File: config.mk
export PLATFORM = ihp-sg13g2
export DESIGN_NAME = load_store_unit
export DESIGN_NICKNAME = d
export VERILOG_FILES = /design/src/rtl/load_store_unit.sv
export SDC_FILE = /design/constraint.sdc
export NUM_CORES = 1
export LEC_CHECK = 0
export BUFFER_PORTS_ARGS = -buffer_cell sg13g2_buf_2
export CORE_MARGIN = 17
export CORE_UTILIZATION = 52
export DETAILED_ROUTE_END_ITERATION = 8
export PLACE_DENSITY = 0.82
export SLEW_MARGIN = 20
export SYNTH_ARGS = -nofsm -noshare
export SYNTH_HDL_FRONTEND = slang
export SYNTH_SLANG_ARGS = --single-unit
File: constraint.sdc
create_clock -name clk -period 1.6 [get_ports clk]
set_clock_uncertainty 0.1 [all_clocks]
set_input_delay 0.32 -clock clk [delete_from_list [all_inputs] [get_ports clk]]
set_output_delay 0.32 -clock clk [all_outputs]
set_load 0.05 [all_outputs]
File: src/rtl/load_store_unit.sv
// MEM-stage load/store unit: aligns one access at a time onto a full-width data bus,
// with a request/response handshake, bus wait states, flush and load-data extension.
module load_store_unit #(
    parameter int DATA_WIDTH = 32,
    parameter int ADDR_WIDTH = 32
) (
    input  logic                    clk,
    input  logic                    resetn,
    input  logic                    req_valid,
    output logic                    req_ready,
    input  logic                    req_we,
    input  logic [1:0]              req_size,
    input  logic                    req_unsigned,
    input  logic [ADDR_WIDTH-1:0]   req_addr,
    input  logic [DATA_WIDTH-1:0]   req_wdata,
    input  logic [4:0]              req_rd,
    input  logic                    flush,
    output logic                    rsp_valid,
    output logic [DATA_WIDTH-1:0]   rsp_rdata,
    output logic [4:0]              rsp_rd,
    output logic [1:0]              rsp_err,
    output logic                    bus_valid,
    input  logic                    bus_ready,
    output logic [ADDR_WIDTH-1:0]   bus_addr,
    output logic                    bus_we,
    output logic [DATA_WIDTH/8-1:0] bus_strb,
    output logic [DATA_WIDTH-1:0]   bus_wdata,
    input  logic                    bus_rvalid,
    input  logic [DATA_WIDTH-1:0]   bus_rdata,
    input  logic                    bus_err,
    output logic                    busy
);

    localparam int NB = DATA_WIDTH / 8;
    localparam int OFFW = $clog2(NB);
    localparam logic [1:0] MAX_SIZE = 2'(OFFW);

    typedef enum logic [1:0] {
        S_IDLE = 2'd0,
        S_ADDR = 2'd1,
        S_DATA = 2'd2
    } state_t;

    // Access wider than the bus, or address not a multiple of the access size.
    function automatic logic req_illegal(input logic [1:0] size, input logic [2:0] addr_lo);
        logic [2:0] low_mask;
        low_mask = 3'((4'd1 << size) - 4'd1);
        return (size > MAX_SIZE) || ((addr_lo & low_mask) != 3'd0);
    endfunction

    function automatic logic [NB-1:0] lane_strb(input logic [1:0] size, input logic [OFFW-1:0] off);
        logic [NB-1:0] s;
        int            n;
        n = 32'sd1 << size;
        for (int b = 0; b < NB; b++) begin
            s[b] = (b >= int'(off)) && (b < int'(off) + n);
        end
        return s;
    endfunction

    function automatic logic [DATA_WIDTH-1:0] byte_mask(input logic [1:0] size);
        logic [DATA_WIDTH-1:0] m;
        for (int b = 0; b < NB; b++) begin
            m[8*b +: 8] = (b < (32'sd1 << size)) ? 8'hFF : 8'h00;
        end
        return m;
    endfunction

    // Bring the addressed lanes down to bit 0, then fill the upper bytes with sign or zero.
    function automatic logic [DATA_WIDTH-1:0] load_extend(
        input logic [DATA_WIDTH-1:0] rdata,
        input logic [OFFW-1:0]       off,
        input logic [1:0]            size,
        input logic                  uns
    );
        logic [DATA_WIDTH-1:0] sh;
        logic [DATA_WIDTH-1:0] res;
        logic                  sign;
        sh = rdata >> {off, 3'b000};
        case (size)
            2'd0:    sign = sh[7];
            2'd1:    sign = sh[15];
            2'd2:    sign = sh[31];
            default: sign = sh[DATA_WIDTH-1];
        endcase
        sign = sign & ~uns;
        for (int b = 0; b < NB; b++) begin
            res[8*b +: 8] = (b < (32'sd1 << size)) ? sh[8*b +: 8] : {8{sign}};
        end
        return res;
    endfunction

    state_t                  state_q, state_d;
    logic                    ready_q, ready_d;
    logic                    busy_q, busy_d;
    logic                    bus_valid_q, bus_valid_d;
    logic [ADDR_WIDTH-1:0]   bus_addr_q, bus_addr_d;
    logic                    bus_we_q, bus_we_d;
    logic [NB-1:0]           bus_strb_q, bus_strb_d;
    logic [DATA_WIDTH-1:0]   bus_wdata_q, bus_wdata_d;
    logic [1:0]              size_q, size_d;
    logic                    uns_q, uns_d;
    logic [OFFW-1:0]         off_q, off_d;
    logic [4:0]              rd_q, rd_d;
    logic                    kill_q, kill_d;
    logic                    rsp_valid_q, rsp_valid_d;
    logic [DATA_WIDTH-1:0]   rsp_rdata_q, rsp_rdata_d;
    logic [4:0]              rsp_rd_q, rsp_rd_d;
    logic [1:0]              rsp_err_q, rsp_err_d;
    logic                    accept_s;
    logic                    illegal_s;
    logic                    drop_s;
    logic [OFFW-1:0]         off_s;

    // Next-state and next-output computation for the IDLE/ADDR/DATA sequencer.
    always_comb begin
        state_d     = state_q;
        bus_valid_d = bus_valid_q;
        bus_addr_d  = bus_addr_q;
        bus_we_d    = bus_we_q;
        bus_strb_d  = bus_strb_q;
        bus_wdata_d = bus_wdata_q;
        size_d      = size_q;
        uns_d       = uns_q;
        off_d       = off_q;
        rd_d        = rd_q;
        kill_d      = kill_q;
        rsp_valid_d = 1'b0;
        rsp_rdata_d = rsp_rdata_q;
        rsp_rd_d    = rsp_rd_q;
        rsp_err_d   = rsp_err_q;
        off_s       = req_addr[OFFW-1:0];
        accept_s    = req_valid && (state_q == S_IDLE) && !flush;
        illegal_s   = req_illegal(req_size, req_addr[2:0]);
        drop_s      = kill_q || flush;

        case (state_q)
            S_IDLE: begin
                if (accept_s && illegal_s) begin
                    rsp_valid_d = 1'b1;
                    rsp_err_d   = 2'b01;
                    rsp_rdata_d = {DATA_WIDTH{1'b0}};
                    rsp_rd_d    = req_rd;
                end else if (accept_s) begin
                    state_d     = S_ADDR;
                    bus_valid_d = 1'b1;
                    bus_addr_d  = {req_addr[ADDR_WIDTH-1:OFFW], {OFFW{1'b0}}};
                    bus_strb_d  = lane_strb(req_size, off_s);
                    bus_wdata_d = (req_wdata & byte_mask(req_size)) << {off_s, 3'b000};
                    bus_we_d    = req_we;
                    size_d      = req_size;
                    uns_d       = req_unsigned;
                    off_d       = off_s;
                    rd_d        = req_rd;
                    kill_d      = 1'b0;
                end else begin
                    state_d = S_IDLE;
                end
            end
            S_ADDR: begin
                if (bus_ready) begin
                    // A flush landing on the handshake still owes the bus its data beat.
                    state_d     = S_DATA;
                    bus_valid_d = 1'b0;
                    kill_d      = flush;
                end else if (flush) begin
                    state_d     = S_IDLE;
                    bus_valid_d = 1'b0;
                end else begin
                    state_d = S_ADDR;
                end
            end
            S_DATA: begin
                if (bus_rvalid && !drop_s) begin
                    state_d     = S_IDLE;
                    rsp_valid_d = 1'b1;
                    rsp_rd_d    = rd_q;
                    rsp_err_d   = {bus_err, 1'b0};
                    rsp_rdata_d = (bus_err || bus_we_q) ? {DATA_WIDTH{1'b0}}
                                                        : load_extend(bus_rdata, off_q, size_q, uns_q);
                end else if (bus_rvalid) begin
                    state_d = S_IDLE;
                end else begin
                    kill_d = drop_s;
                end
            end
            default: begin
                state_d     = S_IDLE;
                bus_valid_d = 1'b0;
            end
        endcase

        ready_d = (state_d == S_IDLE);
        busy_d  = (state_d != S_IDLE);
    end

    // State and output registers with synchronous active-low reset.
    always_ff @(posedge clk) begin
        if (!resetn) begin
            state_q     <= S_IDLE;
            ready_q     <= 1'b1;
            busy_q      <= 1'b0;
            bus_valid_q <= 1'b0;
            bus_addr_q  <= {ADDR_WIDTH{1'b0}};
            bus_we_q    <= 1'b0;
            bus_strb_q  <= {NB{1'b0}};
            bus_wdata_q <= {DATA_WIDTH{1'b0}};
            size_q      <= 2'd0;
            uns_q       <= 1'b0;
            off_q       <= {OFFW{1'b0}};
            rd_q        <= 5'd0;
            kill_q      <= 1'b0;
            rsp_valid_q <= 1'b0;
            rsp_rdata_q <= {DATA_WIDTH{1'b0}};
            rsp_rd_q    <= 5'd0;
            rsp_err_q   <= 2'b00;
        end else begin
            state_q     <= state_d;
            ready_q     <= ready_d;
            busy_q      <= busy_d;
            bus_valid_q <= bus_valid_d;
            bus_addr_q  <= bus_addr_d;
            bus_we_q    <= bus_we_d;
            bus_strb_q  <= bus_strb_d;
            bus_wdata_q <= bus_wdata_d;
            size_q      <= size_d;
            uns_q       <= uns_d;
            off_q       <= off_d;
            rd_q        <= rd_d;
            kill_q      <= kill_d;
            rsp_valid_q <= rsp_valid_d;
            rsp_rdata_q <= rsp_rdata_d;
            rsp_rd_q    <= rsp_rd_d;
            rsp_err_q   <= rsp_err_d;
        end
    end

    assign req_ready = ready_q;
    assign busy      = busy_q;
    assign bus_valid = bus_valid_q;
    assign bus_addr  = bus_addr_q;
    assign bus_we    = bus_we_q;
    assign bus_strb  = bus_strb_q;
    assign bus_wdata = bus_wdata_q;
    assign rsp_valid = rsp_valid_q;
    assign rsp_rdata = rsp_rdata_q;
    assign rsp_rd    = rsp_rd_q;
    assign rsp_err   = rsp_err_q;

endmodule
==> results of run 1 <==
sequential cells by signal, indices dropped and copies added, names as in the netlist:
| name | count |
|---|---|
| req_ready | 1 |
| size_q | 2 |
| rsp_err | 2 |
| kill_q | 1 |
| uns_q | 1 |
| bus_valid | 1 |
| state_q | 2 |
| rsp_valid | 1 |
| bus_addr | 30 |
| rsp_rd | 5 |
| off_q | 2 |
| bus_we | 1 |
| rd_q | 5 |
| bus_strb | 4 |
| rsp_rdata | 32 |
| bus_wdata | 32 |
| busy | 1 |
power by group through the flow:
stage / registers (mW) / clock network (mW) / logic (mW)
global route: 4.31 / 4.33 / 0.741
floorplan: 4.44 / 0 / 0.300
CTS: 4.30 / 4.18 / 0.672
finish: 4.30 / 4.15 / 0.681
global placement: 4.33 / 0 / 0.657
detailed placement: 4.33 / 0 / 0.663
cells in the mapped netlist:
master    instances  area share
buf_1            31       0.020
nor2b_2           1      0.0011
nor4_1            2      0.0019
xor2_1            1      0.0013
nand2_1         174        0.11
tiehi             1     0.00064
a221oi_1          8       0.010
nand3b_1          7      0.0079
o21ai_1          37       0.030
and3_1            2      0.0022
a21oi_1          70       0.056
buf_4             5      0.0064
nor2b_1          22       0.018
or2_2             2      0.0019
nor3_1            9      0.0072
mux2_1           32       0.051
or2_1             8      0.0064
nor3_2            3      0.0043
or3_1             4      0.0045
buf_2            19       0.015
nor2_2            2      0.0019
mux2_2            5      0.0088
inv_1             5      0.0024
nor4_2            2      0.0038
nor2_1           13      0.0083
and2_1            9      0.0072
nand4_1           1     0.00096
nand3_1          45       0.036
buf_8             2      0.0042
tielo             1     0.00064
nand2b_1         19       0.015
dfrbpq_1        123        0.53
buf_16            1      0.0040
a22oi_1          17       0.016
worst paths after layout:
check / from / endpoint / slack (ps) / cells after the start
setup reg to reg: state_q[1]$_SDFF_PN0_ / rsp_rdata[26]$_SDFFE_PN0P_ / 160 / 7
setup / recovery: state_q[1]$_SDFF_PN0_ / rsp_rdata[26]$_SDFFE_PN0P_ / 160 / 7
hold / removal: req_addr[9] / bus_addr[9]$_SDFFE_PN0P_ / 30 / 3
hold reg to reg: rsp_rdata[14]$_SDFFE_PN0P_ / rsp_rdata[14]$_SDFFE_PN0P_ / 180 / 2
layout make-up:
type,instances,area [um^2]
fillers,933,5200
repair buffers,303,2720
flip-flops and latches,123,6030
tie cells,125,907
clock inverters,5,27.2
multi-input cells,495,4690
inverters,5,27.2
clock buffers,49,1500
worst max-delay path, stage by stage, from the launching register on:
cell and delay (ps):
dfrbpq_1 220, nor2b_2 200, nand4_1 150, buf_1 160, nor4_2 130, buf_1 180, nand2_1 110, nand3_1 60
cell usage in the layout (no fill, tap or decap):
master,Yosys,layout
nor2_1,13,13
o21ai_1,37,37
nor3_1,9,9
nor3_2,3,3
nor2b_2,1,1
buf_4,5,4
inv_1,5,10
buf_16,1,16
and2_1,9,9
tielo,1,2
a221oi_1,8,8
and3_1,2,2
nand2_1,174,174
mux2_1,32,32
nor4_1,2,2
nand3_1,45,45
buf_1,31,65
nand3b_1,7,7
or3_1,4,4
dfrbpq_1,123,123
dlygate4sd3_1,0,1
a22oi_1,17,17
tiehi,1,123
nor2b_1,22,22
mux2_2,5,5
or2_2,2,2
xor2_1,1,1
or2_1,8,8
a21oi_1,70,70
nor4_2,2,2
nand4_1,1,1
buf_2,19,229
buf_8,2,37
nor2_2,2,2
nand2b_1,19,19
stage by stage:
step | cells | power, mW | hold slack, ps | setup WS (ps) | area [um^2]
2_1_floorplan | 806 | 4.74 | 178 | 271 | 12200
3_3_place_gp | 1050 | 4.99 | 174 | 83.4 | 14300
3_5_place_dp | 1050 | 5.00 | 179 | 66.4 | 14300
4_1_cts | 1104 | 9.15 | 6.05 | 163 | 15900
5_1_grt | 1105 | 9.38 | 1.29 | 35.3 | 15900
6_report | 1105 | 9.14 | 27.5 | 164 | 15900
logic make-up after synthesis:
family | share of synthesized area
other | 0.00128
XOR/XNOR | 0.00128
AND/OR/NAND/NOR | 0.240
buffers and inverters | 0.0521
flip-flops | 0.532
AO/OA/AOI/OAI | 0.112
multiplexers | 0.0601
what timing repair did:
item / CTS / global route
hold buffers: 0 / 1
endpoints found under the setup margin: 0 / 0
setup buffers: 0 / 0
hold endpoints to repair: 0 / 1
layer usage:
| layer | share of wire | track usage |
|---|---|---|
| Metal2 | 0.53 | 0.301 |
| Metal5 | 0 | 0 |
| Metal4 | 0.047 | 0.00641 |
| Metal3 | 0.42 | 0.171 |
==> flow_summary.json, run 1 <==
{
  "post_drt_via_cell_ratio": 5.49,
  "crit_fanout": 8,
  "netlist_instances": 683,
  "p_sw_frac": 0.179,
  "combPwrFrac": 0.075,
  "area_delta_synth_final_pct": 40.5,
  "fp.dieH_um": 182,
  "critPathLaunchType": "register",
  "antenna_found_initial": 0,
  "crit_required_ps": 1740,
  "finalHoldViolCount": 0,
  "synth_warnings": 1,
  "first_global_vias": 6256,
  "drive_gt1_frac": 0.272,
  "timing.fmax_mhz": 697,
  "clock_latency_ps": 360,
  "power_frac_clock": 0.455,
  "grt_pass1_wl_um": 43300,
  "ant_nets": 0,
  "cts_sinks": 123,
  "cp_data_arrival_time_ps": 1580,
  "initial_core_util": 0.536,
  "die_area_um2": 32900,
  "p_switching_mw": 1.64,
  "pwr-share-seq": 0.471,
  "synth.cell_area_um2": 11300,
  "coreArea_um2": 21100,
  "numCtsBuffers": 49,
  "ys_ff_latch": 123,
  "dr.pass1.iters": 4,
  "p_per_area_nw_per_um2": 575,
  "finalNetCount": 1214,
  "wl_metal3_um": 12100,
  "clock_path_buffers": 3,
  "drc": 0,
  "drv_cap": 0,
  "setup_viol": 0,
  "violations": "max-fanout violations",
  "post_cts_resized": 0,
  "drtIter0Drc": 395,
  "final.period_utilization": 0.897,
  "nWellTaps": 0,
  "cts_max_level": 5,
  "path_class": "reg2reg",
  "finalWeightedCongestion": 0.553,
  "status": "finished, violations left",
  "worst_pin_slew_ps": 292,
  "relSlewSlack": 0.883,
  "yosysUniqueCellTypes": 34,
  "overflow": 0,
  "tns_ps": 0,
  "hp-class": "in2reg",
  "maxSlewViolCount": 0,
  "grt_usage": 0.116,
  "die_w_um": 182,
  "ir_drop_mv": 8.53,
  "rows": 38,
  "drt-total-wl_um": 28500,
  "drv_fanout": 1,
  "wl_per_cell_um": 25.8,
  "min_period_ps": 1440,
  "grt_max_degree": 17,
  "num_antenna_cells": 0,
  "cts_root_buf": "buf_8",
  "path_clk_slew_ps": 20,
  "wl_metal2_um": 15100,
  "tritoncts": "done",
  "avgSynthCellArea_um2": 16.6,
  "hpwl_um": 22200,
  "boundaryPins": 224,
  "grt_setup_unrepaired": "false",
  "wl_metal4_um": 1340,
  "numPortBuffers": 221,
  "p_leak_nw": 444,
  "vias": 6069,
  "synth_seq_area_share": 0.532,
  "final_core_utilization": 0.753,
  "crit_path_end_kind": "register",
  "p_int_mw": 7.50
}
No activity file was read; power rests on OpenSTA's default activity.
==> run 2: changes to the inputs <==
MAX_ROUTING_LAYER = Metal4   (was not set)
SETUP_SLACK_MARGIN = 0.2   (was not set)
==> run 2 against run 1 <==
  * The run still ends with max-fanout violations unresolved
  * Cell count increased by 0.45%
  * Maximum frequency grew 8.2%
  * Clock power barely moved
  * Routed wire length grew 0.18%
  * Count of clock-buffer cells in the layout unchanged
  * Hold slack hardly changed
  * Critical path depth unchanged
  * Die area stayed put
  * Total power hardly changed
  * Critical endpoint is now rsp_rdata[24]$_SDFFE_PN0P_
  * Highest routed layer unchanged
==> flow_summary.json, run 2 (same netlist as run 1, synthesis figures left out) <==
{
  "fillCellCount": 921,
  "die_w_um": 182,
  "clock_latency_ps": 360,
  "mostFrequentLayoutCells": "buf_2, nand2_1, tiehi",
  "vias": 6040,
  "p_int_mw": 7.50,
  "finalWeightedCongestion": 0.696,
  "p_switching_mw": 1.63,
  "drtIter0Drc": 394,
  "cts_max_level": 5,
  "tritoncts": "done",
  "hp-class": "in2reg",
  "drv_cap": 0,
  "grtUsagemetal4": 0.00641,
  "fp.dieH_um": 182,
  "timing.fmax_mhz": 754,
  "coreArea_um2": 21100,
  "path_clk_slew_ps": 20,
  "initial_core_util": 0.536,
  "multi_input_area_um2": 4690,
  "final_common_cell": "buf_2",
  "grt_setup_unrepaired": "true",
  "crit_path_end_kind": "register",
  "p_leak_nw": 442,
  "globalRoutemetal3Util": 0.171,
  "grt_usage": 0.161,
  "final_core_utilization": 0.758,
  "ant_nets": 0,
  "path_class": "reg2reg",
  "wl_per_cell_um": 25.7,
  "busiest_layer": "Metal2",
  "placed_area_um2": 14300,
  "hpwl_um": 22200,
  "ir_drop_mv": 13.5,
  "relSlewSlack": 0.886,
  "area_delta_synth_final_pct": 41.3,
  "drc": 0,
  "crit_chain": "or2_2, nor4_2, nor3_2, buf_8, buf_1, nand2_1, nand3_1",
  "antenna_found_initial": 0,
  "grt_pass1_wl_um": 43300,
  "p_per_area_nw_per_um2": 571,
  "tns_ps": 0,
  "boundaryPins": 224,
  "post_drt_via_cell_ratio": 5.44,
  "rows": 38,
  "cp_data_arrival_time_ps": 1460,
  "maxSlewViolCount": 0,
  "dp.cells": 1050,
  "nWellTaps": 0,
  "min_period_ps": 1330,
  "overflow": 0,
  "critPathLaunchType": "register",
  "drt-total-wl_um": 28500,
  "cts_sinks": 123,
  "finalHoldViolCount": 0,
  "setup_viol": 0,
  "violations": "max-fanout violations",
  "critPathMaxStageDelay_ps": 240,
  "drv_fanout": 1,
  "numCtsBuffers": 49,
  "final.period_utilization": 0.829,
  "final_cells": 1110,
  "crit_required_ps": 1730,
  "worst_pin_slew_ps": 285,
  "power_frac_clock": 0.454,
  "dr.pass1.iters": 4,
  "finalNetCount": 1219,
  "metal2_usage": 0.302,
  "clock_path_buffers": 3,
  "die_area_um2": 32900,
  "grt_max_degree": 17,
  "critPathSlowestCell": "nor4_2",
  "cts_root_buf": "buf_8",
  "combPwrFrac": 0.075,
  "p_sw_frac": 0.179,
  "crit_fanout": 8,
  "numPortBuffers": 221,
  "pwr-share-seq": 0.471,
  "drive_gt1_frac": 0.283,
  "first_global_vias": 6312,
  "p_total_mw": 9.13,
  "post-route-cell-area_um2": 16000,
  "register_area_um2": 6030,
  "reg2reg_slack_ps": 270,
  "num_antenna_cells": 0,
  "status": "finished, violations left"
}
run 2: power by group through the flow:
stage / combinational, mW / sequential, mW / clock [mW]
after floorplan: 0.300 / 4.44 / 0
after global placement: 0.657 / 4.33 / 0
after detailed placement: 0.663 / 4.33 / 0
after CTS: 0.672 / 4.30 / 4.18
after global routing: 0.745 / 4.31 / 4.33
final: 0.685 / 4.30 / 4.14
run 2: cell type report:
class | instances | share of cell area
Inverter | 5 | 0.00170
Sequential cell | 123 | 0.377
Tie cell | 125 | 0.0567
Timing Repair Buffer | 308 | 0.175
Clock inverter | 5 | 0.00170
Multi-Input combinational cell | 495 | 0.294
Clock buffer | 49 | 0.0941
run 2: what timing repair did:
action	in CTS	in global routing
hold buffers	0	1
endpoints found under the setup margin	18	72
resized for setup	4	9
endpoints found under the hold margin	0	1
setup buffers	2	3
pin swaps	0	2
run 2: metal layers:
layer | vias up | routed length (um)
Metal4 | 0 | 1470
Metal3 | 185 | 12100
Metal1 | 3138 | -
Metal5 | - | 0
Metal2 | 2717 | 15000
run 2: worst max-delay path: cells and delay by family, from the launching register on:
| family | cells | cell delay [ps] |
|---|---|---|
| AND/OR/NAND/NOR | 5 | 650 |
| buffers and inverters | 2 | 240 |
| flip-flops | 1 | 210 |
run 2: final timing paths:
path / startpoint / endpoint / cells past startpoint
worst max-delay path: state_q[1]$_SDFF_PN0_ / rsp_rdata[24]$_SDFFE_PN0P_ / 7
worst min-delay path: req_addr[9] / bus_addr[9]$_SDFFE_PN0P_ / 3
worst max register to register: state_q[1]$_SDFF_PN0_ / rsp_rdata[24]$_SDFFE_PN0P_ / 7
worst min register to register: rsp_rdata[5]$_SDFFE_PN0P_ / rsp_rdata[5]$_SDFFE_PN0P_ / 2
run 2: through the flow:
stage          hold slack (ps)  setup slack (ps)
6_report                  27.3               273
5_1_grt                  0.903               195
4_1_cts                   6.05               199
3_5_place_dp               179              66.4
3_3_place_gp               174              83.4
2_1_floorplan              178               271
==> run 3: changes to the inputs <==
CORE_UTILIZATION = 47   (was 52)
PLACE_DENSITY = 0.78   (was 0.82)
clock period = 1.15 ns   (was 1.6 ns; I/O delays follow)
==> run 3 against run 2 <==
  * The flow finishes with violations (max-fanout violations, negative setup slack)
  * Non-clock buffer count is 244 higher
  * Cell count grew 22%
  * Design area grew 38%
  * Flip-flop and latch count unchanged
  * Combinational power rose to 2.5 times the previous value
  * Critical endpoint is now bus_wdata[23]$_SDFFE_PN0P_
  * Largest power group unchanged
  * Core utilization grew 19 points
  * Global-route usage increased by 4.5 points
  * Setup slack worse by 480 ps
  * Via count grew 47%
  * First-iteration DRC count grew to 3.1 times the previous value
  * Sequential share of layout area decreased by 9.5 points
  * Routed wire length grew 77%
==> flow_summary.json, run 3 (same netlist as run 1, synthesis figures left out) <==
{
  "mostFrequentLayoutCells": "buf_1, buf_8, buf_2",
  "multi_input_area_um2": 5380,
  "combPwrFrac": 0.125,
  "tns_ps": -14500,
  "crit_required_ps": 1280,
  "rows": 40,
  "dp_slack_ps": -222,
  "crit_path_end_kind": "register",
  "clock_path_buffers": 3,
  "critPathLaunchType": "register",
  "grt_max_degree": 17,
  "status": "finished, violations left",
  "fp.dieH_um": 189,
  "finalWeightedCongestion": 0.699,
  "post_drt_via_cell_ratio": 6.54,
  "numCtsBuffers": 49,
  "worst_pin_slew_ps": 280,
  "violations": "max-fanout violations, negative setup slack",
  "overflow": 0,
  "numPortBuffers": 221,
  "cts_root_buf": "buf_8",
  "hp-class": "in2reg",
  "path_class": "reg2reg",
  "crit_fanout": 8,
  "drt-total-wl_um": 50500,
  "r2r_cells": 8,
  "p_switching_mw": 2.83,
  "die_area_um2": 35800,
  "holdWs_ps": 61.3,
  "relSlewSlack": 0.889,
  "drv_fanout": 1,
  "drive_gt1_frac": 0.475,
  "clock_latency_ps": 370,
  "p_leak_nw": 417,
  "wl_metal2_um": 25500,
  "wl_per_cell_um": 37.3,
  "register_area_um2": 6230,
  "ir_drop_mv": 15.0,
  "p_int_mw": 11.0,
  "maxSlewViolCount": 0,
  "final_cells": 1355,
  "antenna_found_initial": 0,
  "final.period_utilization": 1.18,
  "critPathLaunch": "state_q[1]$_SDFF_PN0_",
  "hpwl_um": 23000,
  "tritoncts": "done",
  "drc": 0,
  "finalNetCount": 1463,
  "coreArea_um2": 23400,
  "cts_max_level": 5,
  "grt_usage": 0.205,
  "worstReg2RegEnd": "bus_wdata[23]$_SDFFE_PN0P_",
  "drtIter0Drc": 1225,
  "nWellTaps": 0,
  "initial_core_util": 0.484,
  "crit_path_end": "bus_wdata[23]$_SDFFE_PN0P_",
  "timing.fmax_mhz": 737,
  "vias": 8867,
  "drv_cap": 0,
  "setup_ws_ps": -207,
  "reg2reg_slack_ps": -210,
  "setup_viol": 120,
  "dp.cells": 1091,
  "p_per_area_nw_per_um2": 625,
  "cts_sinks": 123,
  "p_sw_frac": 0.205,
  "power_frac_clock": 0.437,
  "path_clk_slew_ps": 30,
  "fillCellCount": 427,
  "grt_setup_unrepaired": "true",
  "pwr-share-seq": 0.438,
  "num_antenna_cells": 0,
  "p_total_mw": 13.8,
  "wl_metal4_um": 6980,
  "die_w_um": 189,
  "ant_nets": 0,
  "final_common_cell": "buf_1",
  "r2r-start": "state_q[1]$_SDFF_PN0_",
  "area_delta_synth_final_pct": 95.1,
  "first_global_vias": 7723,
  "boundaryPins": 224,
  "grt_pass1_wl_um": 59800,
  "finalHoldViolCount": 0,
  "cp_data_arrival_time_ps": 1490,
  "wl_metal3_um": 18000,
  "dr.max_layer_used": "Metal4",
  "min_period_ps": 1360,
  "dr.pass1.iters": 5
}
run 3: cell types whose count changed in the layout (fill, tap and decap cells not counted), sizes merged:
cell	delta
dlygate4sd3	+52
buf	+193
run 3: power groups by stage:
stage | clock [mW] | sequential, mW | combinational (mW)
finish | 6.03 | 6.05 | 1.73
global placement | 0 | 6.03 | 1.01
global route | 6.21 | 6.06 | 1.79
CTS | 5.82 | 6.04 | 1.42
detailed placement | 0 | 6.03 | 1.02
floorplan | 0 | 6.18 | 0.550
run 3: metrics by stage:
step	utilization	area [um^2]
CTS	0.890	20800
finish	0.945	22100
floorplan	-	13200
global route	0.945	22100
global placement	0.652	15200
detailed placement	0.652	15200
run 3: layout make-up:
class | instances | area share
tie cells | 125 | 0.0411
repair buffers | 552 | 0.362
multi-input cells | 495 | 0.244
clock inverters | 5 | 0.00123
flip-flops and latches | 123 | 0.282
inverters | 5 | 0.00148
clock buffers | 50 | 0.0685
run 3: worst min-delay path by stage:
stage | from | cells after the start | slack [ps] | endpoint
6_report | bus_ready | 4 | 60 | busy$_SDFF_PN0_
5_1_grt | bus_ready | 4 | 50 | busy$_SDFF_PN0_
4_1_cts | bus_ready | 4 | 3 | state_q[0]$_SDFF_PN0_
3_5_place_dp | rsp_rdata[9]$_SDFFE_PN0P_ | 2 | 180 | rsp_rdata[9]$_SDFFE_PN0P_
3_3_place_gp | rsp_rdata[3]$_SDFFE_PN0P_ | 2 | 180 | rsp_rdata[3]$_SDFFE_PN0P_
2_1_floorplan | rd_q[0]$_SDFFE_PN0P_ | 2 | 180 | rd_q[0]$_SDFFE_PN0P_
run 3: metal layers:
metal   GRT usage  vias to the layer above
Metal3      0.196                      914
Metal2      0.403                     4312
Metal5          -                        -
Metal4     0.0196                        0
Metal1          -                     3641
run 3: timing repair:
action,CTS,global route
pin swaps,47,45
endpoints found under the setup margin,232,233
gates resized for setup,422,108
setup buffers,90,66
hold buffers,53,0
endpoints found under the hold margin,53,0
run 3: worst max-delay path: stages (launching register included):
cell	delay (ps)
dfrbpq_2	190
or2_2	150
nor2_2	80
nor2b_2	190
buf_8	140
buf_16	90
buf_2	80
o21ai_1	80
nor2b_1	120
